**config.mk**
```make
export PLATFORM = asap7
export DESIGN_NAME = reg_write_arbiter_flat
export DESIGN_NICKNAME = d
export VERILOG_FILES = /design/src/rtl/cfg_regs_pkg.sv /design/src/rtl/reg_write_arbiter_if.sv /design/src/rtl/rr_arb2.sv /design/src/rtl/reg_write_arbiter.sv /design/src/flat_wrapper.sv
export SDC_FILE = /design/constraint.sdc
export NUM_CORES = 1
export LEC_CHECK = 0
export ABC_AREA = 1
export BUFFER_PORTS_ARGS = -buffer_cell BUFx2_ASAP7_75t_R
export CELL_PAD_IN_SITES_DETAIL_PLACEMENT = 1
export CELL_PAD_IN_SITES_GLOBAL_PLACEMENT = 1
export CORE_ASPECT_RATIO = 0.75
export CORE_MARGIN = 1.2
export CORE_UTILIZATION = 30
export CORNER = TC
export DETAILED_ROUTE_END_ITERATION = 8
export PLACE_DENSITY_LB_ADDON = 0.1
export RECOVER_POWER = 25
export SYNTH_ARGS = -nofsm -noshare
export SYNTH_HDL_FRONTEND = slang
export SYNTH_SLANG_ARGS = --single-unit
```
**constraint.sdc**
```tcl
# times in ps, capacitances in fF
create_clock -name clk -period 263 [get_ports clk]
set_clock_uncertainty 15 [all_clocks]
set_input_delay 52.6 -clock clk [delete_from_list [all_inputs] [get_ports clk]]
set_output_delay 52.6 -clock clk [all_outputs]
set_load 1 [all_outputs]
```
**src/rtl/cfg_regs_pkg.sv**
```systemverilog
// Shared definitions for the configuration register bank: sizes, FSM encoding,
// register addresses and small address helpers.
package cfg_regs_pkg;

    localparam int NUM_REGS = 5;
    localparam int ADDR_W   = 7;
    localparam int DATA_W   = 8;

    typedef enum logic [1:0] {
        IDLE  = 2'd0,
        WRITE = 2'd1,
        ACK   = 2'd2
    } state_t;

    typedef enum logic {
        PORT_A = 1'b0,
        PORT_B = 1'b1
    } port_t;

    localparam logic [ADDR_W-1:0] REG0_ADDR = 7'd0;
    localparam logic [ADDR_W-1:0] REG1_ADDR = 7'd1;
    localparam logic [ADDR_W-1:0] REG2_ADDR = 7'd2;
    localparam logic [ADDR_W-1:0] REG3_ADDR = 7'd3;
    localparam logic [ADDR_W-1:0] REG4_ADDR = 7'd4;

    // Full-width unsigned compare; upper address bits must not alias onto the bank.
    function automatic logic addr_in_range(input logic [ADDR_W-1:0] addr);
        return addr < ADDR_W'(NUM_REGS);
    endfunction

    function automatic logic [NUM_REGS-1:0] addr_onehot(input logic [ADDR_W-1:0] addr);
        logic [NUM_REGS-1:0] oh;
        oh = '0;
        for (int i = 0; i < NUM_REGS; i++) begin
            oh[i] = (addr == ADDR_W'(i));
        end
        return oh;
    endfunction

endpackage

```
**src/rtl/reg_write_arbiter_if.sv**
```systemverilog
// Write-request bus for the two register bank writers (SPI decoder on A, sequencer on B).
interface reg_write_arbiter_if;
    import cfg_regs_pkg::*;

    logic              a_valid;
    logic [ADDR_W-1:0] a_addr;
    logic [DATA_W-1:0] a_data;
    logic              a_ready;
    logic              b_valid;
    logic [ADDR_W-1:0] b_addr;
    logic [DATA_W-1:0] b_data;
    logic              b_ready;

    modport master (
        output a_valid, a_addr, a_data, b_valid, b_addr, b_data,
        input  a_ready, b_ready
    );

    modport slave (
        input  a_valid, a_addr, a_data, b_valid, b_addr, b_data,
        output a_ready, b_ready
    );

endinterface

```
**src/rtl/rr_arb2.sv**
```systemverilog
// Two-way round-robin picker; the caller owns and updates last_grant.
module rr_arb2
    import cfg_regs_pkg::*;
(
    input  logic [1:0] req,
    input  port_t      last_grant,
    input  logic       en,
    output logic       gnt_valid,
    output port_t      gnt_id
);

    always_comb begin
        gnt_valid = en && (req != 2'b00);
        gnt_id    = PORT_A;
        if (req == 2'b11) begin
            gnt_id = (last_grant == PORT_A) ? PORT_B : PORT_A;
        end else if (req[1]) begin
            gnt_id = PORT_B;
        end
    end

endmodule

```
**src/rtl/reg_write_arbiter.sv**
```systemverilog
// Sole writer of the 5 x 8-bit configuration bank: arbitrates ports A/B round-robin,
// performs one checked write per grant and pulses ready/strobe/err in the ACK cycle.
module reg_write_arbiter
    import cfg_regs_pkg::*;
(
    input  logic                clk,
    input  logic                rst_n,
    reg_write_arbiter_if.slave  bus,
    input  logic                lock,
    output logic [DATA_W-1:0]   reg0,
    output logic [DATA_W-1:0]   reg1,
    output logic [DATA_W-1:0]   reg2,
    output logic [DATA_W-1:0]   reg3,
    output logic [DATA_W-1:0]   reg4,
    output logic [NUM_REGS-1:0] upd_strobe,
    output logic                err,
    output logic                busy
);

    state_t            state;
    state_t            state_next;
    port_t             last_grant;
    port_t             cap_id;
    port_t             gnt_id;
    logic              gnt_valid;
    logic [ADDR_W-1:0] cap_addr;
    logic [DATA_W-1:0] cap_data;
    logic [DATA_W-1:0] bank [NUM_REGS];
    logic              a_ready_q;
    logic              b_ready_q;

    rr_arb2 u_arb (
        .req        ({bus.b_valid, bus.a_valid}),
        .last_grant (last_grant),
        .en         ((state == IDLE) && !lock),
        .gnt_valid  (gnt_valid),
        .gnt_id     (gnt_id)
    );

    always_ff @(posedge clk) begin
        if (!rst_n) begin
            state <= IDLE;
        end else begin
            state <= state_next;
        end
    end

    always_comb begin
        state_next = state;
        case (state)
            IDLE:    if (gnt_valid) state_next = WRITE;
            WRITE:   state_next = ACK;
            ACK:     state_next = IDLE;
            default: state_next = IDLE;
        endcase
    end

    // Reset leaves last_grant at B so that A wins the first contention.
    always_ff @(posedge clk) begin
        if (!rst_n) begin
            last_grant <= PORT_B;
            cap_id     <= PORT_A;
            cap_addr   <= '0;
            cap_data   <= '0;
        end else if (gnt_valid) begin
            last_grant <= gnt_id;
            cap_id     <= gnt_id;
            cap_addr   <= (gnt_id == PORT_B) ? bus.b_addr : bus.a_addr;
            cap_data   <= (gnt_id == PORT_B) ? bus.b_data : bus.a_data;
        end
    end

    // The bank write and the ACK-cycle pulses are both produced at the end of WRITE.
    always_ff @(posedge clk) begin
        if (!rst_n) begin
            for (int i = 0; i < NUM_REGS; i++) begin
                bank[i] <= '0;
            end
            upd_strobe <= '0;
            err        <= 1'b0;
            a_ready_q  <= 1'b0;
            b_ready_q  <= 1'b0;
        end else begin
            upd_strobe <= '0;
            err        <= 1'b0;
            a_ready_q  <= 1'b0;
            b_ready_q  <= 1'b0;
            if (state == WRITE) begin
                for (int i = 0; i < NUM_REGS; i++) begin
                    if (cap_addr == ADDR_W'(i)) begin
                        bank[i] <= cap_data;
                    end
                end
                upd_strobe <= addr_onehot(cap_addr);
                err        <= !addr_in_range(cap_addr);
                a_ready_q  <= (cap_id == PORT_A);
                b_ready_q  <= (cap_id == PORT_B);
            end
        end
    end

    assign bus.a_ready = a_ready_q;
    assign bus.b_ready = b_ready_q;
    assign busy        = (state != IDLE);
    assign reg0        = bank[0];
    assign reg1        = bank[1];
    assign reg2        = bank[2];
    assign reg3        = bank[3];
    assign reg4        = bank[4];

endmodule

```
**src/flat_wrapper.sv**
```systemverilog
// flat-port wrapper written by rule: the top's interface ports become plain ports
module reg_write_arbiter_flat import cfg_regs_pkg::*;
  (clk, rst_n, lock, reg0, reg1, reg2, reg3, reg4, upd_strobe, err, busy, bus_a_valid, bus_a_addr, bus_a_data, bus_b_valid, bus_b_addr, bus_b_data, bus_a_ready, bus_b_ready);
  reg_write_arbiter_if bus_i ();
  input  logic clk;
  input  logic rst_n;
  input  logic lock;
  output logic [DATA_W-1:0] reg0;
  output logic [DATA_W-1:0] reg1;
  output logic [DATA_W-1:0] reg2;
  output logic [DATA_W-1:0] reg3;
  output logic [DATA_W-1:0] reg4;
  output logic [NUM_REGS-1:0] upd_strobe;
  output logic err;
  output logic busy;
  input wire logic [$bits(bus_i.a_valid)-1:0] bus_a_valid;
  input wire logic [$bits(bus_i.a_addr)-1:0] bus_a_addr;
  input wire logic [$bits(bus_i.a_data)-1:0] bus_a_data;
  input wire logic [$bits(bus_i.b_valid)-1:0] bus_b_valid;
  input wire logic [$bits(bus_i.b_addr)-1:0] bus_b_addr;
  input wire logic [$bits(bus_i.b_data)-1:0] bus_b_data;
  output wire logic [$bits(bus_i.a_ready)-1:0] bus_a_ready;
  output wire logic [$bits(bus_i.b_ready)-1:0] bus_b_ready;
  assign bus_i.a_valid = bus_a_valid;
  assign bus_i.a_addr = bus_a_addr;
  assign bus_i.a_data = bus_a_data;
  assign bus_i.b_valid = bus_b_valid;
  assign bus_i.b_addr = bus_b_addr;
  assign bus_i.b_data = bus_b_data;
  assign bus_a_ready = bus_i.a_ready;
  assign bus_b_ready = bus_i.b_ready;
  reg_write_arbiter u_core (.clk(clk), .rst_n(rst_n), .bus(bus_i), .lock(lock), .reg0(reg0), .reg1(reg1), .reg2(reg2), .reg3(reg3), .reg4(reg4), .upd_strobe(upd_strobe), .err(err), .busy(busy));
endmodule
```
# Word-level counts from Yosys, hierarchy flattened
# Memories as Yosys holds them, arrays and structs flattened.
# Index checks and enable logic that the tools add are counted.
# totals
word_cells	66
ramBits	40
out_inout_bits	49
in_bits	35
n_memories	1
ff_bits	27
# classes
n_bitwise	6
n_reduce_logical	9
n_lt_le_gt_ge	1
muxes	33
eq_ne	7
# mem_list
memory	words	width	read_ports	rd_ports_with_merged_regs	write_ports	line	rtl
u_core.bank	5	8	5	0	5	reg_write_arbiter.sv:28	logic [DATA_W-1:0] bank [NUM_REGS];
# ops
op	count
$mux 8	6
$mux 1	24
$eq 7x2->1 const B	2
$eq 7x1->1 const B	1
$eq 7x3->1 const B	1
$logic_not 7->1	1
$lt 7x3->1 const B	1
$mux 7	1
$or 1x1->1	5
$pmux 2 s2	1
$reduce_bool 2->1	2
$eq 2x1->1 const B	1
$eq 2x2->1 const B	1
$logic_and 1x1->1	2
$logic_not 1->1	2
$logic_not 2->1	1
$mux 2	1
$ne 2x1->1 const B	1
$reduce_and 2->1	1
$not 1->1	1

# Logic depth before layout (Yosys ltp)
# Gate-level depths: netlist (run 1).
# depth
word_depth	6
ltp_mapped	8
ltp_nobuf	7

# Modules after synthesis
# From an unflattened synthesis (run 1), not the netlist that was laid out.
# unflattened
hier_cells	387
area_unflattened_um2	46.394
# by_module_without_submodules
mod	n_inst	seq_area_each_um2	cells_per_inst	area_per_inst_um2
reg_write_arbiter	1	19.537	382	46.000
rr_arb2	1	0.000	5	0.394

# Worst setup path after synthesis (run 1)
# Ideal clock, no wire load.
# synth_path
path_type	register -> register
startpoint	register u_core.state[0]
endpoint	memory u_core.bank[0][0]
synth_period_minus_slack_ps	254.4
stages_incl_launch_ff	7
setup_ps	20.8
t_required_ps	227.2
n_path_buf	0
slack_ps	8.6
t_arrival_ps	218.6
cell_sequence	DFFHQNx1 -> INVx1 -> NAND3x2 -> NOR2x1 -> AOI21x1 -> NAND2x1 -> NAND2x1
# synth_lines
item	line	rtl
from (decl)	reg_write_arbiter.sv:20	state_t state;
from (signal assigned)	reg_write_arbiter.sv:44	state <= state_next;
to (decl)	reg_write_arbiter.sv:28	

==> results.cfg, run 1 <==
[drt]
vias = 3226
drtIter0Drc = 15
wl_per_cell_um = 1.75
vias_per_cell = 5.47
final_antenna_net_count = 0
dr.pass1.iters = 2
drc = 0
drt-total-wl_mm = 1.04

[setup_path]
worstPathCellList = NAND2x1 > NOR2x1 > NAND2x2 > NOR3x1 > NAND2x1 > NAND2x1
critical_path_class = reg2reg
r2r-end = u_core.bank[0][27]
cp-start-kind = flip-flop
cp.required_ps = 306
worst-path-buf-inv = 0
critPathMostFrequentCell = NAND2x1
end_kind = flip-flop
ff2ff_setup_slack_ps = -0.8
crit_family = simple AND/OR/NAND/NOR gates
r2r_start = u_core.cap_addr[4]
r2r_cells = 6
cp.arrival_ps = 307
slowest_stage = DFFHQNx1
cp_slowest_stage_delay_ps = 67
cp_max_fo = 9

[clock_network]
cts_buffer_depth = 2
root_buffer = BUFx4
cts_tree = built
cts_sinks = 67
worst_skew_pair.late_latency_ps = 63
cts.clk_slew.worst_paths_ps = 21
cts_max_level = 3
cts_inserted_buffers = 9

[run_status]
violations = setup timing
status = finished with violations

[power_and_ir_drop]
vdd_drop_max_v = 0.00304
p_total_mw = 0.696
pwr-share-clk_pct = 38.5
power.switching_mw = 0.178
combPwrFrac_pct = 15.4
p_per_area_nw_per_um2 = 11400
leakagePower_nw = 53.8
p_int_mw = 0.518
seq_power_share_pct = 46.2
switching_share_pct = 25.6

[grt]
top_usage_layer = M2
grt_max_degree = 17
grtUsageTotal_pct = 5.89
use_m2_pct = 14.5
grt_pass1_wl_mm = 1.67
grtUsagem3_pct = 9.74
use_m4_pct = 2.48
grt_pass1_vias = 3302
gr-total-overflow = 0

[synthesis]
ys_warn_count = 1
postSynthCellCount = 384
synth_area_um2 = 47.6
avgSynthCellArea_um2 = 0.124
ys.flop_type = DFFHQNx1
synth.distinct_cells = 22
ys_ff_latch = 67
syn-num-nets = 419
async_reset_ff_share_pct = 0
seq_area_frac_synth_pct = 41.0

[die]
row_count = 39
ios = 84
die_y_um = 13.3
die_w_um = 17.0
start_util_pct = 31.3
dieArea_um2 = 226
coreArea_um2 = 152

[sta]
rsz0062_at_grt = true
period_share_pct = 100
worst_pin_slew_ps = 111
slew_violations = 0
setup_slack_ps = -0.830
hold_viol = 0
period_needed_ps = 264
maxSlewHeadroom_pct = 65.2
fmax_mhz = 3790
setup_viol = 1

[place]
hpwl_um = 823
port_buffers = 83
place.gp.congestion = 0.507
place_inst = 558

[layout]
fin_cells = 590
regArea_um2 = 19.5
layout_common_cells = NAND2x1, BUFx2, DFFHQNx1
synthToLayoutAreaGrowth_pct = 28.0
nFillCells = 996
drive_above_1_share_pct = 33.2
layout_commonest_cell = NAND2x1
multi_input_area_um2 = 24.3
fin_nets = 542
antenna_cells = 0

[worst_hold_path]
worstHoldPathCells = 3
min-delay-path-class = in2reg
holdCritStartpoint = bus_b_addr[6]
hold_end = u_core.cap_addr[6]

[run]
drv_cap = 0
power by group through the flow:
stage,logic (mW),clock network (mW),registers (mW)
after global routing,0.113,0.284,0.322
after CTS,0.108,0.273,0.322
after floorplan,0.0750,0,0.333
after global placement,0.103,0,0.334
final,0.107,0.268,0.321
after detailed placement,0.103,0,0.334
per-layer routing:
metal / vias to the layer above / wire length (um)
M1: 1400 / -
M2: 1659 / 502
M3: 111 / 415
M4: 56 / 59
M5: 0 / 57
M6: 0 / 0
M7: - / 0
cell type report:
| cell class | instances | area share (%) |
|---|---|---|
| Timing Repair Buffer | 123 | 16.2 |
| Clock buffer | 15 | 3.54 |
| Tap cell | 78 | 3.73 |
| Clock inverter | 1 | 0.120 |
| Inverter | 63 | 4.54 |
| Multi-Input combinational cell | 243 | 39.8 |
| Sequential cell | 67 | 32.0 |
synth_stat cells, types with 3 or more instances:
cell | number | share of area (%)
AND2x2 | 22 | 4.0
AND3x1 | 3 | 0.55
AO21x1 | 15 | 2.8
AOI211x1 | 15 | 5.5
AOI21x1 | 7 | 1.7
BUFx2 | 5 | 0.76
BUFx3 | 4 | 0.73
DFFHQNx1 | 67 | 41
INVx1 | 62 | 5.7
NAND2x1 | 130 | 24
NAND2x2 | 4 | 1.2
NOR2x1 | 27 | 5.0
NOR3x1 | 9 | 3.0
OAI21x1 | 6 | 1.5
cell families after synthesis:
kind of cell           after synthesis  synth area share (%)
DFF                                 67                  41.0
and+or+nand+nor                    199                  39.2
AOI/OAI and AO/OA                   44                  11.7
buffers and inverters               74                  8.17
registers in the layout (all words and copies together) (netlist names):
| signal | flops |
|---|---|
| u_core.bank | 40 |
| u_core.cap_addr | 7 |
| u_core.cap_id | 1 |
| u_core.last_grant | 1 |
| u_core.bus.a_ready | 1 |
| u_core.cap_data | 8 |
| u_core.bus.b_ready | 1 |
| u_core.upd_strobe | 5 |
| u_core.state | 2 |
| u_core.err | 1 |
stage by stage:
stage	TNS (ps)	util (%)	instance area, um2	setup slack (ps)	hold slack [ps]
after global routing	-364	40.0	61.0	-15.3	0.245
after floorplan	0	-	47.6	8.56	37.6
final	-0.830	40.0	61.0	-0.830	1.33
after global placement	-271	37.6	57.4	-16.7	39.6
after CTS	-25.8	39.9	60.8	-3.22	0.378
after detailed placement	-366	37.6	57.4	-25.0	40.1
worst register-to-register path, stage delays in order, from the launching register on:
cell and delay, ps:
DFFHQNx1 67, NAND2x1 24, NOR2x1 23, NAND2x2 40
NOR3x1 53, NAND2x1 28, NAND2x1 11
how the worst max path moves through the flow:
stage | cells past startpoint | slack, ps | end | from
5_1_grt | 6 | -15 | u_core.bank[0][30] | u_core.cap_addr[6]
2_1_floorplan | 6 | 9 | u_core.bank[0][0] | u_core.state[0]
3_3_place_gp | 5 | -17 | u_core.bank[0][39] | rst_n
3_5_place_dp | 5 | -25 | u_core.bank[0][32] | rst_n
4_1_cts | 6 | -3 | u_core.bank[0][38] | u_core.cap_addr[4]
6_report | 6 | -0.8 | u_core.bank[0][27] | u_core.cap_addr[4]
repair_timing:
action | CTS | global route
resized for setup | 1 | 0
endpoints found under the setup margin | 5 | 37
hold buffers | 13 | 0
setup buffers | 1 | 2
pin swaps | 0 | 0
endpoints found under the hold margin | 13 | 0
Power figures use the tool's default switching activity.
==> inputs of run 2 (changes only) <==
- CORE_ASPECT_RATIO: 0.75 -> 0.5
==> run 2 against run 1 <==
Against the previous run: the run now ends clean; sequential share of layout area rose by 0.15 points; register-to-register slack improved by 5 ps; combinational power barely moved; setup slack improved by 3.0 ps; final area fell by 0.41%; via count rose by 1.0%; critical path type is now reg2out.
==> results.cfg, run 2 (synthesis gave the netlist of run 1 again) <==
[setup_path]
crit_family = flip-flops
ff2ff_setup_slack_ps = 5
cp_max_fo = 3
worst-path-buf-inv = 1
cp-start-kind = flip-flop
end_kind = output pin
r2r-end = u_core.bank[0][37]
worstPathCellList = NAND2x1 > BUFx2
critical_path_class = reg2out
cp.required_ps = 195
r2r_cells = 6
r2r_start = u_core.cap_addr[6]
cp_slowest_stage_delay_ps = 77
worstSetupStartpoint = u_core.state[1]
cp.arrival_ps = 193
slowest_stage = DFFHQNx2

[place]
placed_area_um2 = 57.5
place_worst_setup_slack_ps = 5.73
hpwl_um = 813
port_buffers = 83
place.gp.congestion = 0.539
place_inst = 547

[clock_network]
cts_sinks = 67
cts.clk_slew.worst_paths_ps = 21
worst_skew_pair.late_latency_ps = 62
cts_tree = built
cts_buffer_depth = 2
cts_inserted_buffers = 9
cts_max_level = 3
root_buffer = BUFx4

[layout]
synthToLayoutAreaGrowth_pct = 27.4
fin_nets = 545
largest_reg_flops = 40
drive_above_1_share_pct = 33.6
reg_top3 = u_core.bank: 40 flops, u_core.cap_data: 8 flops, u_core.cap_addr: 7 flops
layout_common_cells = NAND2x1, BUFx2, DFFHQNx1
fin_cells = 579
regMostFlops = u_core.bank
antenna_cells = 0
layout_commonest_cell = NAND2x1
final_area_um2 = 60.7

[drt]
routedLengthm2_um = 512
vias = 3259
route.m3.wl_um = 429
wl_per_cell_um = 1.82
drc = 0
dr_wl_m4_um = 58
vias_per_cell = 5.63
drt-total-wl_mm = 1.06
dr.pass1.iters = 4
final_antenna_net_count = 0
drtIter0Drc = 17

[worst_hold_path]
min-delay-path-class = in2reg
worstHoldPathCells = 3
hold_end = u_core.cap_addr[6]
holdCritStartpoint = bus_b_addr[6]

[sta]
rsz0062_at_grt = true
setup_viol = 0
hold_viol = 0
holdWs_ps = 1.74
period_share_pct = 99.2
worst_pin_slew_ps = 76.3
slew_violations = 0
setup_slack_ps = 2.14
fmax_mhz = 3830
period_needed_ps = 261
maxSlewHeadroom_pct = 76.2

[die]
ios = 84
die_y_um = 11.3
die_w_um = 20.2
row_count = 32
dieArea_um2 = 229
coreArea_um2 = 153
start_util_pct = 31.0

[grt]
grt_pass1_vias = 3341
grt_max_degree = 25
grtUsageTotal_pct = 5.81
gr-total-overflow = 0
grt_pass1_wl_mm = 1.63

[power_and_ir_drop]
p_per_area_nw_per_um2 = 11100
p_total_mw = 0.676
leakagePower_nw = 54.5
vdd_drop_max_v = 0.00313

[run_status]
status = completed

[run]
drv_cap = 0
run 2: worst max path at each step:
stage                              end  slack (ps)  cells after the start
floorplan            u_core.bank[0][0]           9                      6
global placement    u_core.bank[0][29]           6                      6
detailed placement  u_core.bank[0][13]           6                      6
CTS                               busy         0.3                      2
global route         u_core.bank[0][5]         -10                      6
finish                            busy           2                      2
run 2: worst min-delay path, stage by stage:
cell,delay [ps]
BUFx2,16
AOI211x1,15
NOR2x1,10
run 2: cell type report:
class	instances	area [um2]
Clock buffer	14	1.87
Sequential cell	67	19.6
Timing Repair Buffer	126	10.4
Multi-Input combinational cell	243	24.2
Tap cell	64	1.87
Inverter	63	2.77
Clock inverter	2	0.146
Fill cell	1003	92.8
run 2: report_power, final:
part	switching (mW)	total, mW	internal [mW]
logic	0.0610	0.108	0.0470
registers	0.00899	0.322	0.313
clock network	0.111	0.246	0.135
run 2: timing repair:
| item | in CTS | in global routing |
|---|---|---|
| setup endpoints to repair | 0 | 28 |
| setup buffers | 0 | 2 |
| endpoints found under the hold margin | 14 | 0 |
| resized for setup | 0 | 1 |
| hold buffers | 14 | 0 |
run 2: per-layer routing:
| layer | GRT usage, % | part of all wire [%] | vias up |
|---|---|---|---|
| M6 | 0 | 0 | 0 |
| M7 | 0 | 0 | - |
| M4 | 2.33 | 5.5 | 53 |
| M5 | 2.18 | 5.3 | 0 |
| M2 | 13.7 | 48 | 1679 |
| M3 | 10.3 | 41 | 120 |
| M1 | - | - | 1407 |
run 2: through the flow:
step / util (%) / TNS (ps)
after global placement: 37.5 / 0
after floorplan: - / 0
final: 39.6 / 0
after CTS: 39.4 / 0
after detailed placement: 37.5 / 0
after global routing: 39.6 / -134
